## config.mk

```make
export PLATFORM = asap7
export DESIGN_NAME = right_shift_unit
export DESIGN_NICKNAME = d
export VERILOG_FILES = /design/src/rtl/right_shift_pkg.sv /design/src/rtl/right_shift_unit_shift_step.sv /design/src/rtl/right_shift_unit.sv
export SDC_FILE = /design/constraint.sdc
export NUM_CORES = 1
export LEC_CHECK = 0
export ABC_AREA = 0
export BUFFER_PORTS_ARGS = -buffer_cell BUFx2_ASAP7_75t_R
export CORE_AREA = 0.5 0.5 13.5 7.3
export CORNER = BC
export CTS_CLUSTER_SIZE = 14
export DETAILED_ROUTE_END_ITERATION = 7
export DIE_AREA = 0 0 14 7.8
export HOLD_SLACK_MARGIN = 12.0
export PLACE_DENSITY = 0.61
export SLEW_MARGIN = 10
export SYNTH_ARGS = -nofsm -noshare
export SYNTH_HDL_FRONTEND = slang
export SYNTH_SLANG_ARGS = --single-unit
```

## constraint.sdc

```tcl
# times in ps, capacitances in fF
create_clock -name CLK -period 240 [get_ports CLK]
set_input_delay 48 -clock CLK [delete_from_list [all_inputs] [get_ports CLK]]
set_output_delay 48 -clock CLK [all_outputs]
set_load 3 [all_outputs]
```

## src/rtl/right_shift_pkg.sv

```systemverilog
// Shared definitions for the multi-cycle right shifter: mode codes, FSM states, default widths.
// Rotate support is compiled in only when RIGHT_SHIFT_ROTATE_EN is defined.
package right_shift_pkg;

  localparam int unsigned DEF_WIDTH = 16;
  localparam int unsigned DEF_AMT_W = 4;

  localparam logic [1:0] MODE_LSR = 2'b00;
  localparam logic [1:0] MODE_ASR = 2'b01;
  localparam logic [1:0] MODE_ROR = 2'b10;

  typedef enum logic [1:0] {
    S_IDLE  = 2'b00,
    S_SHIFT = 2'b01,
    S_DONE  = 2'b10
  } state_t;

endpackage

```

## src/rtl/right_shift_unit_shift_step.sv

```systemverilog
// Combinational one-bit right shift with fill select; returns the bit shifted out.
// Rotate fill exists only when RIGHT_SHIFT_ROTATE_EN is defined; otherwise mode 10 fills with 0.
module shift_step
  import right_shift_pkg::*;
#(
  parameter int unsigned WIDTH = DEF_WIDTH
) (
  input  logic [WIDTH-1:0] data,
  input  logic [1:0]       mode,
  output logic [WIDTH-1:0] next_data_c,
  output logic             shifted_out_c
);

  logic fill;

  always_comb begin
    fill = 1'b0;
    if (mode == MODE_ASR) begin
      fill = data[WIDTH-1];
    end
`ifdef RIGHT_SHIFT_ROTATE_EN
    else if (mode == MODE_ROR) begin
      fill = data[0];
    end
`endif
    next_data_c   = {fill, data[WIDTH-1:1]};
    shifted_out_c = data[0];
  end

endmodule

```

## src/rtl/right_shift_unit.sv

```systemverilog
// Sequential right shifter (one bit per clock) with start/busy/done handshake and carry out.
// Optional rotate mode enabled by RIGHT_SHIFT_ROTATE_EN.
module right_shift_unit
  import right_shift_pkg::*;
#(
  parameter int unsigned WIDTH = DEF_WIDTH,
  parameter int unsigned AMT_W = DEF_AMT_W
) (
  input  logic             CLK,
  input  logic             Reset,
  input  logic             start,
  input  logic [WIDTH-1:0] inputVal,
  input  logic [AMT_W-1:0] amt,
  input  logic [1:0]       mode,
  output logic             busy,
  output logic             done,
  output logic [WIDTH-1:0] ShiftedVal,
  output logic             carry_out
);

  state_t           state, state_next;
  logic [WIDTH-1:0] data_reg, data_next;
  logic [AMT_W-1:0] cnt, cnt_next;
  logic [1:0]       mode_reg, mode_next;
  logic             carry_reg, carry_next;
  logic [WIDTH-1:0] result_next;
  logic             carry_out_next;
  logic [WIDTH-1:0] step_data;
  logic             step_bit;

  shift_step #(.WIDTH(WIDTH)) u_step (
    .data          (data_reg),
    .mode          (mode_reg),
    .next_data_c   (step_data),
    .shifted_out_c (step_bit)
  );

  // Result/carry are loaded on the edge that enters DONE, so they are valid with done.
  always_comb begin
    state_next     = state;
    data_next      = data_reg;
    cnt_next       = cnt;
    mode_next      = mode_reg;
    carry_next     = carry_reg;
    result_next    = ShiftedVal;
    carry_out_next = carry_out;
    case (state)
      S_IDLE: begin
        if (start) begin
          data_next  = inputVal;
          cnt_next   = amt;
          mode_next  = mode;
          carry_next = 1'b0;
          if (amt == '0) begin
            state_next     = S_DONE;
            result_next    = inputVal;
            carry_out_next = 1'b0;
          end else begin
            state_next = S_SHIFT;
          end
        end
      end
      S_SHIFT: begin
        data_next  = step_data;
        carry_next = step_bit;
        cnt_next   = cnt - AMT_W'(1);
        if (cnt == AMT_W'(1)) begin
          state_next     = S_DONE;
          result_next    = step_data;
          carry_out_next = step_bit;
        end
      end
      S_DONE: begin
        state_next = S_IDLE;
      end
      default: begin
        state_next = S_IDLE;
      end
    endcase
  end

  always_ff @(posedge CLK) begin
    if (Reset) begin
      state      <= S_IDLE;
      data_reg   <= '0;
      cnt        <= '0;
      mode_reg   <= MODE_LSR;
      carry_reg  <= 1'b0;
      busy       <= 1'b0;
      done       <= 1'b0;
      ShiftedVal <= '0;
      carry_out  <= 1'b0;
    end else begin
      state      <= state_next;
      data_reg   <= data_next;
      cnt        <= cnt_next;
      mode_reg   <= mode_next;
      carry_reg  <= carry_next;
      busy       <= (state_next != S_IDLE);
      done       <= (state_next == S_DONE);
      ShiftedVal <= result_next;
      carry_out  <= carry_out_next;
    end
  end

endmodule

```

; Word level (Yosys, flattened, before mapping)
; Index checks and enable logic that the tools add are counted.
[op_classes]
n_reduce_logical = 7
muxes = 17
add_sub_neg = 1
eq_ne = 7
[op_table]
columns = operator, n
row1 = $mux 16, 4
row2 = $pmux 16 s2, 2
row3 = $pmux 4 s2, 1
row4 = $mux 2, 3
row5 = $ne 2x2->1 const B, 3
row6 = $eq 2x1->1 const B, 2
row7 = $eq 4x1->1 const B, 1
row8 = $logic_not 4->1, 1
row9 = $mux 1, 4
row10 = $mux 4, 1
row11 = $pmux 2 s2, 1
row12 = $reduce_and 2->1, 2
row13 = $reduce_and 4->1, 1
row14 = $reduce_bool 2->1, 2
row15 = $sub 4x1->4 const B, 1
row16 = $eq 2x2->1 const B, 1
row17 = $logic_not 2->1, 1
row18 = $pmux 1 s2, 1
[totals]
input_bits = 25
ff_bits = 43

; Depth between registers and ports, before layout
; Gate-level depths: netlist (run 1).
[logic_depth]
depth_word = 5
depth_mapped = 8
depth_no_buf = 5

; By module
; From an unflattened synthesis (run 1), not the netlist that was laid out.
[hier_totals]
cells_unflattened = 269
area_unflattened_um2 = 34.190
[modules_own_cells]
columns = module, seq_area_each_um2, area_per_inst_um2, instances, cells_per_inst
row1 = right_shift_unit, 12.247, 32.805, 1, 250
row2 = shift_step, 0.000, 1.385, 1, 19

; Worst setup path after synthesis (run 1)
; OpenSTA, ideal clock, no wires.
[synth_path]
kind = reg-to-reg
startpoint = register state[0]
endpoint = register ShiftedVal[2]
setup_time_ps = 15.2
period_less_slack_ps = 192.7
setup_slack_ps = 47.3
n_path_buf = 2
path_stages_with_launch = 8
arrival_ps = 177.5
path_cell_list = DFFHQNx1 INVx1 OR3x2 AO21x1 BUFx6f BUFx12f NAND2x1 OA211x2
[synth_via]
elab_chain_cells = 3
word_cells_on_any_way = 8
classes_between = eq/ne: 4 / mux: 1 / reduce/logical: 3
[synth_lines]
columns = element, line
row1 = "start, declared", right_shift_unit.sv:21  ; state_t state, state_next;
row2 = "start signal, assigned", right_shift_unit.sv:94  ; state <= state_next;
row3 = $eq 2x1->1 / $logic_not 2->1 (equally long branches), right_shift_unit.sv:47  ; case (state)
row4 = $ne 2x2->1 (no line) / $reduce_bool 2->1 (equally long branches), --
row5 = $reduce_and 4->1 (no line), --
row6 = "end signal, assigned", right_shift_unit.sv:101  ; ShiftedVal <= result_next;
row7 = "end, declared", right_shift_unit.sv:17  ; output logic [WIDTH-1:0] ShiftedVal,
; Several ways; a longest one is shown, not always the timed one.
; A chain may end at the register's enable or synchronous reset.

; Final worst setup path (run 1)
[layout_path]
startpoint = register cnt[2]
endpoint = register ShiftedVal[4]
[layout_via]
elab_chain_cells = 3
[layout_lines]
columns = element, line
row1 = "start, declared", right_shift_unit.sv:23  ; logic [AMT_W-1:0] cnt, cnt_next;
row2 = "start signal, assigned", right_shift_unit.sv:96  ; cnt <= cnt_next;
row3 = $eq 4x1->1, right_shift_unit.sv:67  ; if (cnt == AMT_W'(1)) begin
row4 = $ne 2x2->1 (no line), --
row5 = $reduce_and 4->1 (no line), --
; Every way passes these cells.

==> impl_metrics.toml, run 1 <==
[grt]
grt_overflow_total = 0
first_global_vias = 1783
grt_max_degree = 35
grt_first_pass_wirelength_um = 848
grt_use_total = 0.0644

[setup_path]
crit_buf_inv = 1
crit_slowest_cell = "DFFHQNx1"
r2r-start = "cnt[2]"
slowest_delay_ps = 53
path_cells = "NAND2x1 -> OR5x1 -> AO21x1 -> BUFx6f -> NAND2x1 -> OA211x2"
required_ps = 275
reg2regPathDepth = 6
end_kind = "register"
critical_path.most_common_cell = "NAND2x1"
rr_endpoint = "ShiftedVal[4]"
critPathLaunchType = "register"
cp.arrival_ps = 235
r2r_slack_ps = 40
cp_top_family = "simple AND/OR/NAND/NOR gates"
criticalPathCategory = "reg -> reg"
cp_max_fo = 16

[min_path]
hold_depth = 2
whs_endpoint = "carry_out"
hp-start = "Reset"
hp-class = "in -> reg"

[synthesis]
syn_nets = 248
syn_area_per_cell_um2 = 0.129
synth_compound_area_frac = 0.244
synth_seq_cells = 42
syn_inst = 223
synth-xor-area-share = 0.00556
synth_cell_type_count = 25
yosys.area.top_type = "DFFHQNx1"
seq_area_frac_synth = 0.425
synth_area_um2 = 28.8
yosys.area_share.adder = 0
synthSimpleGateAreaFrac = 0.223
yosys.area.top_type_share = 0.425
synth_comb_area_leader = "compound AO/OA/AOI/OAI gates"
synthTopCellsByArea = "DFFHQNx1 (42%), OA211x2 (14%), NAND2x1 (11%)"
yosysWarnings = 1

[timing]
tns_ps = 0
report.final.slew_viol_count = 0
setup_viol = 0
final_hold_viol_count = 0
fin_hold_ws_ps = 16.8
grt_setup_unrepaired = "no"
fin_crit_ps = 200
fmax_mhz = 5010
fin_crit_sh = 0.831
worst_pin_slew_ps = 57.6
fin_skew_ps = 2.04
slew_headroom = 0.820

[place]
port_buffers = 43
hpwlAfterDp_um = 378
gp_congestion = 0.507

[cts]
clkTransAtPathRegs_ps = 18
clockBufferDepth = 2
cts_resized = 0
clk_latency_ps = 42
holdBufCountCts = 0
cts_max_level = 2
cts_sinks = 42
post-cts-setup-buffer-count = 0
cts_root_buffer = "BUFx4"
cts_tree = "built"
cts_made_buffers = 5

[finish]
n_fill_cell = 444
final_common_cell = "BUFx2"
drive_above_1_share = 0.402
multiInputGateArea_um2 = 13.6
syn_to_final_growth_pct = 16.7
nets = 290
final_cell_mix = "BUFx2 (44), DFFHQNx1 (42), NAND2x1 (37)"
seqCellArea_um2 = 12.2
n_antenna_cell = 0

[routing]
vias = 2026
drt_pass1_iterations = 4
drt_iter0_drc = 47
drt-vias-per-instance = 6.41
drc = 0
ant_nets = 0
wl_per_cell_um = 1.68
totalWireLength_um = 532

[status]
outcome = "complete, no violations"

[floorplan]
rows = 25
start_util = 0.330
io_pins = 44
dieWidth_um = 14
die_y_um = 7.80
dieArea_um2 = 109
core_area_um2 = 87.5

[pwr]
ir_drop_mv = 3.87
power.density_mw_per_mm2 = 20900
leakage_nw = 20.2

[run]
cap_viol_max_count = 0
synthesized netlist by cell type:
master and n:
BUFx12f 1, BUFx6f 4, OA211x2 35, BUFx2 11
OR3x1 2, XNOR2x2 1, INVx5 1, AO222x2 1
BUFx3 2, OA21x2 3, NOR2x1 22, AO32x1 2
DFFHQNx1 42, AOI211x1 1, INVx2 1, NAND2x1 37
AND2x2 3, AND3x1 6, INVx1 22, AOI21x1 1
OR5x1 1, OAI21x1 1, OR3x2 1, AO21x1 21
OR4x1 1
area by class of cell:
class                   instances  area share
flip-flops and latches         42       0.364
repair buffers                 53       0.126
multi-input cells             139       0.406
inverters                      24      0.0334
clock buffers                   8      0.0277
well taps                      50      0.0433
metrics by stage:
stage	setup WS (ps)	util	instance area, µm²	instances	power, W
2_1_floorplan	47.3	-	28.8	223	0.000499
3_3_place_gp	27.4	0.374	32.7	308	0.000530
3_5_place_dp	25.1	0.374	32.7	308	0.000531
4_1_cts	42.9	0.385	33.7	316	0.000707
5_1_grt	36.1	0.385	33.7	316	0.000724
6_report	40.5	0.385	33.7	316	0.000703
layer usage:
metal / wire (µm) / vias to the layer above / GRT usage
M1: - / 832 / -
M2: 275 / 1054 / 0.180
M3: 188 / 116 / 0.0889
M4: 53 / 24 / 0.0298
M5: 15 / 0 / 0.0187
M6: 0 / 0 / 0
M7: 0 / - / 0
cells by family (layout without fill, tap and decap cells):
| logic type | after synthesis | in the layout |
|---|---|---|
| compound gates | 65 | 65 |
| xor+xnor | 1 | 1 |
| buf+inv | 42 | 85 |
| flops | 42 | 42 |
| simple gates | 73 | 73 |
worst max path at each step:
| stage | start | depth (start not counted) | endpoint | slack (ps) |
|---|---|---|---|---|
| 3_5_place_dp | start | 7 | ShiftedVal[4] | 25 |
| 2_1_floorplan | state[0] | 7 | ShiftedVal[2] | 47 |
| 6_report | cnt[2] | 6 | ShiftedVal[4] | 40 |
| 5_1_grt | cnt[2] | 6 | ShiftedVal[4] | 36 |
| 3_3_place_gp | start | 7 | ShiftedVal[2] | 27 |
| 4_1_cts | cnt[2] | 6 | ShiftedVal[4] | 43 |
power by group:
| group | internal (W) | switching (W) |
|---|---|---|
| logic | 0.0000947 | 0.0000930 |
| registers | 0.000309 | 0.0000251 |
| clock network | 0.0000934 | 0.0000884 |
(Power assumes the default switching activity.)
==> inputs of run 2 (changes only) <==
==> constraint.sdc (replaced) <==
# times in ps, capacitances in fF
create_clock -name CLK -period 200 [get_ports CLK]
set_input_delay 40 -clock CLK [delete_from_list [all_inputs] [get_ports CLK]]
set_output_delay 40 -clock CLK [all_outputs]
set_load 3 [all_outputs]
==> impl_metrics.toml, run 2 (same netlist as run 1, synthesis figures left out) <==
[setup_path]
end_kind = "register"
slowest_delay_ps = 50
critPathLaunchType = "register"
r2r_slack_ps = 17
crit_slowest_cell = "DFFHQNx1"
rr_endpoint = "carry_out"
path_cells = "INVx5 -> OR3x2 -> AO21x1 -> BUFx6f -> OR3x1 -> AOI21x1"
required_ps = 234
reg2regPathDepth = 6
cp_top_family = "simple AND/OR/NAND/NOR gates"
cp_max_fo = 35
crit_buf_inv = 2
r2r-start = "state[1]"
cp.arrival_ps = 216
criticalPathCategory = "reg -> reg"

[cts]
clkTransAtPathRegs_ps = 18
cts_made_buffers = 5
cts_max_level = 2
clk_latency_ps = 42
cts_sinks = 42
post-cts-setup-buffer-count = 0
clockBufferDepth = 2
cts_root_buffer = "BUFx4"
cts_tree = "built"

[min_path]
hp-start = "mode[0]"
whs_endpoint = "mode_reg[0]"
hp-class = "in -> reg"
hold_depth = 2

[finish]
final_common_cell = "BUFx2"
nets = 295
final_cell_mix = "BUFx2 (46), DFFHQNx1 (42), NAND2x1 (37)"
utilization = 0.387
instances_no_fill = 321
drive_above_1_share = 0.413
syn_to_final_growth_pct = 17.2
final_area_um2 = 33.8
n_antenna_cell = 0

[routing]
drt-vias-per-instance = 6.20
vias = 1990
ant_nets = 0
drt_iter0_drc = 56
drt_pass1_iterations = 4
wl_per_cell_um = 1.60
drc = 0
totalWireLength_um = 512

[floorplan]
start_util = 0.330
core_area_um2 = 87.5
io_pins = 44
dieWidth_um = 14
die_y_um = 7.80
rows = 25
dieArea_um2 = 109

[pwr]
p_sw_w = 0.000246
p_comb_frac = 0.286
leakage_nw = 20.3
p_seq_frac = 0.492
ir_drop_mv = 4.67
intPower_w = 0.000563
switching_share = 0.304
power.density_mw_per_mm2 = 23900
pwr-share-clk = 0.222

[run]
cap_viol_max_count = 0

[timing]
setup_ws_ps = 17.2
grt_setup_unrepaired = "no"
fin_crit_ps = 183
slew_headroom = 0.841
final_hold_viol_count = 0
report.final.slew_viol_count = 0
worst_pin_slew_ps = 50.7
tns_ps = 0
setup_viol = 0
fmax_mhz = 5470
fin_crit_sh = 0.914
fin_skew_ps = 1.97

[grt]
first_global_vias = 1807
grt_first_pass_wirelength_um = 836
grt_max_degree = 36
grt_use_total = 0.0624
grt_overflow_total = 0

[place]
gp_congestion = 0.547
placed_cell_area_um2 = 33.0
dp_slack_ps = 11.9
placed_cells = 312
hpwlAfterDp_um = 370
port_buffers = 43

[status]
outcome = "complete, no violations"
[run 2: cell count changes in the layout (fill, tap and decap cells not counted)]
| cell | previous run | this run |
|---|---|---|
| BUFx12 | 1 | 0 |
| BUFx4f | 1 | 0 |
| BUFx6f | 4 | 3 |
| BUFx2 | 44 | 46 |
| BUFx3 | 6 | 11 |
| INVx3 | 0 | 1 |
[run 2: what timing repair did]
| item | in CTS | in global routing |
|---|---|---|
| hold endpoints to repair | 4 | 0 |
| gates resized for setup | 0 | 0 |
| hold buffers | 1 | 0 |
[run 2: final cells by class]
cell class	count	area, µm²
repair buffers	58	4.61
clock inverters	1	0.0729
well taps	50	1.46
multi-input cells	139	13.6
fillers	439	53.7
flip-flops and latches	42	12.2
clock buffers	7	0.656
inverters	24	1.12
[run 2: power by group through the flow]
stage	Clock [W]	Sequential, W	Combinational [W]
2_1_floorplan	0	0.000409	0.000190
3_3_place_gp	0	0.000410	0.000231
6_report	0.000180	0.000398	0.000231
4_1_cts	0.000184	0.000399	0.000233
3_5_place_dp	0	0.000410	0.000231
5_1_grt	0.000194	0.000400	0.000244
[run 2: how the worst max path moves through the flow]
stage	slack [ps]	depth (start not counted)	endpoint	start
detailed placement	12	7	carry_out	amt[3]
global placement	12	7	ShiftedVal[11]	amt[3]
floorplan	7	7	ShiftedVal[2]	state[0]
global route	12	6	ShiftedVal[4]	state[1]
CTS	19	6	carry_out	state[1]
finish	17	6	carry_out	state[1]
[run 2: per-layer routing]
metal	vias to the layer above	wire [µm]	part of all wire	track usage
M4	23	57	0.11	0.0262
M5	0	13	0.025	0.0162
M3	125	184	0.36	0.0877
M6	0	0	0	0
M1	842	-	-	-
M2	1000	256	0.50	0.177
M7	-	0	0	0
[run 2: through the flow]
stage	hold slack, ps	power (W)
CTS	15.6	0.000815
global route	14.5	0.000838
finish	16.5	0.000810
floorplan	34.7	0.000599
global placement	46.3	0.000641
detailed placement	46.8	0.000641
==> inputs of run 3 (changes only) <==
--- a/config.mk
+++ b/config.mk
@@ -7,13 +7,13 @@
 export LEC_CHECK = 0
 export ABC_AREA = 0
 export BUFFER_PORTS_ARGS = -buffer_cell BUFx2_ASAP7_75t_R
-export CORE_AREA = 0.5 0.5 13.5 7.3
+export CORE_AREA = 0.5 0.5 9.7 9.9
 export CORNER = BC
 export CTS_CLUSTER_SIZE = 14
 export DETAILED_ROUTE_END_ITERATION = 7
-export DIE_AREA = 0 0 14 7.8
+export DIE_AREA = 0 0 10.2 10.4
 export HOLD_SLACK_MARGIN = 12.0
-export PLACE_DENSITY = 0.61
+export PLACE_DENSITY = 0.62
 export SLEW_MARGIN = 10
 export SYNTH_ARGS = -nofsm -noshare
 export SYNTH_HDL_FRONTEND = slang
==> impl_metrics.toml, run 3 (same netlist as run 1, synthesis figures left out) <==
[place]
gp_congestion = 0.517
port_buffers = 43
placed_cell_area_um2 = 33.4
hpwlAfterDp_um = 337

[setup_path]
r2r-start = "state[1]"
criticalPathCategory = "reg -> reg"
cp_max_fo = 23
r2r_slack_ps = 19
rr_endpoint = "carry_out"
required_ps = 231
crit_start = "state[1]"
cp.arrival_ps = 211
end_kind = "register"
reg2regPathDepth = 6
critPathLaunchType = "register"

[routing]
wl_per_cell_um = 1.40
drc = 0
drt_iter0_drc = 35
drt_pass1_iterations = 3
ant_nets = 0
drt-vias-per-instance = 5.77
vias = 1946
totalWireLength_um = 472

[grt]
use_m2 = 0.144
grt_use_total = 0.0580
grt_first_pass_wirelength_um = 784
top_usage_layer = "M2"
first_global_vias = 1810
grtUsagem3 = 0.102
m4_usage = 0.0193
grt_max_degree = 34
grt_overflow_total = 0

[floorplan]
dieWidth_um = 10.2
core_area_um2 = 83.8
dieArea_um2 = 106
start_util = 0.344
io_pins = 44
die_y_um = 10.4
rows = 34

[pwr]
switching_share = 0.316
p_seq_frac = 0.505
power.density_mw_per_mm2 = 23000
pwr-share-clk = 0.203
leakage_nw = 20.1
intPower_w = 0.000537
p_comb_frac = 0.292
p_sw_w = 0.000248
ir_drop_mv = 4.52

[timing]
grt_setup_unrepaired = "no"
setup_viol = 0
final_hold_viol_count = 0
fin_crit_sh = 0.903
report.final.slew_viol_count = 0
tns_ps = 0
fmax_mhz = 5540
worst_pin_slew_ps = 49.4
fin_crit_ps = 181
fin_skew_ps = 3.95
slew_headroom = 0.846

[cts]
cts_made_buffers = 5
post-cts-setup-buffer-count = 0
cts_root_buffer = "BUFx2"
clk_latency_ps = 40
clkTransAtPathRegs_ps = 29
cts_sinks = 42
clockBufferDepth = 2
cts_max_level = 2
cts_resized = 0
cts_tree = "built"

[min_path]
hp-start = "mode[1]"
hold_depth = 2
hp-class = "in -> reg"
whs_endpoint = "mode_reg[1]"

[run]
cap_viol_max_count = 0

[finish]
drive_above_1_share = 0.409
final_common_cell = "BUFx2"
final_cell_mix = "BUFx2 (49), DFFHQNx1 (42), NAND2x1 (37)"
nets = 293
final_area_um2 = 34.1
n_antenna_cell = 0
syn_to_final_growth_pct = 18.3

[status]
outcome = "complete, no violations"
[run 3: changes by cell type in the layout (fill, tap and decap cells not counted), sizes merged]
| cell | delta |
|---|---|
| INV | +1 |
| BUF | -3 |
[run 3: how the worst max path moves through the flow]
stage,endpoint
after floorplan,ShiftedVal[2]
after global placement,carry_out
after detailed placement,carry_out
after CTS,carry_out
after global routing,carry_out
final,carry_out
[run 3: stage by stage]
step | utilization | std cells | worst slack (ps) | total power [W] | hold slack, ps
4_1_cts | 0.407 | 337 | 19.1 | 0.000791 | 16.9
5_1_grt | 0.407 | 337 | 13.6 | 0.000811 | 14.9
3_5_place_dp | 0.399 | 328 | 15.1 | 0.000638 | 46.3
6_report | 0.407 | 337 | 19.4 | 0.000786 | 17.3
2_1_floorplan | - | 223 | 7.31 | 0.000599 | 34.7
3_3_place_gp | 0.399 | 328 | 15.2 | 0.000638 | 45.6
[run 3: final cells by class]
cell class | instances | area [µm²]
fill | 438 | 49.7
multi-input combinational | 139 | 13.6
sequential | 42 | 12.2
timing repair buffer | 56 | 4.49
tap | 68 | 1.98
inverter | 24 | 1.12
clock buffer | 6 | 0.481
clock inverter | 2 | 0.146
[run 3: critical path, cell delays in order, from the launching register on]
cell      delay (ps)
DFFHQNx1          52
BUFx3             25
AND3x1            17
AO21x1            20
BUFx6f            21
OR3x1             25
AOI21x1            9
[run 3: metal layers]
layer | up-vias | routed length (µm)
M7 | - | 0
M6 | 0 | 0
M5 | 0 | 17
M4 | 28 | 29
M3 | 85 | 212
M2 | 995 | 213
M1 | 838 | -
[run 3: power by group through the flow]
stage          clock [W]  combinational (W)  sequential, W
3_3_place_gp           0           0.000228       0.000410
5_1_grt         0.000171           0.000240       0.000399
2_1_floorplan          0           0.000190       0.000409
4_1_cts         0.000163           0.000230       0.000397
3_5_place_dp           0           0.000229       0.000409
6_report        0.000160           0.000229       0.000397
[run 3: repair_timing]
item                       in CTS  in global routing
hold endpoints to repair        4                  0
setup endpoints to repair       0                  0
hold buffers                    1                  0
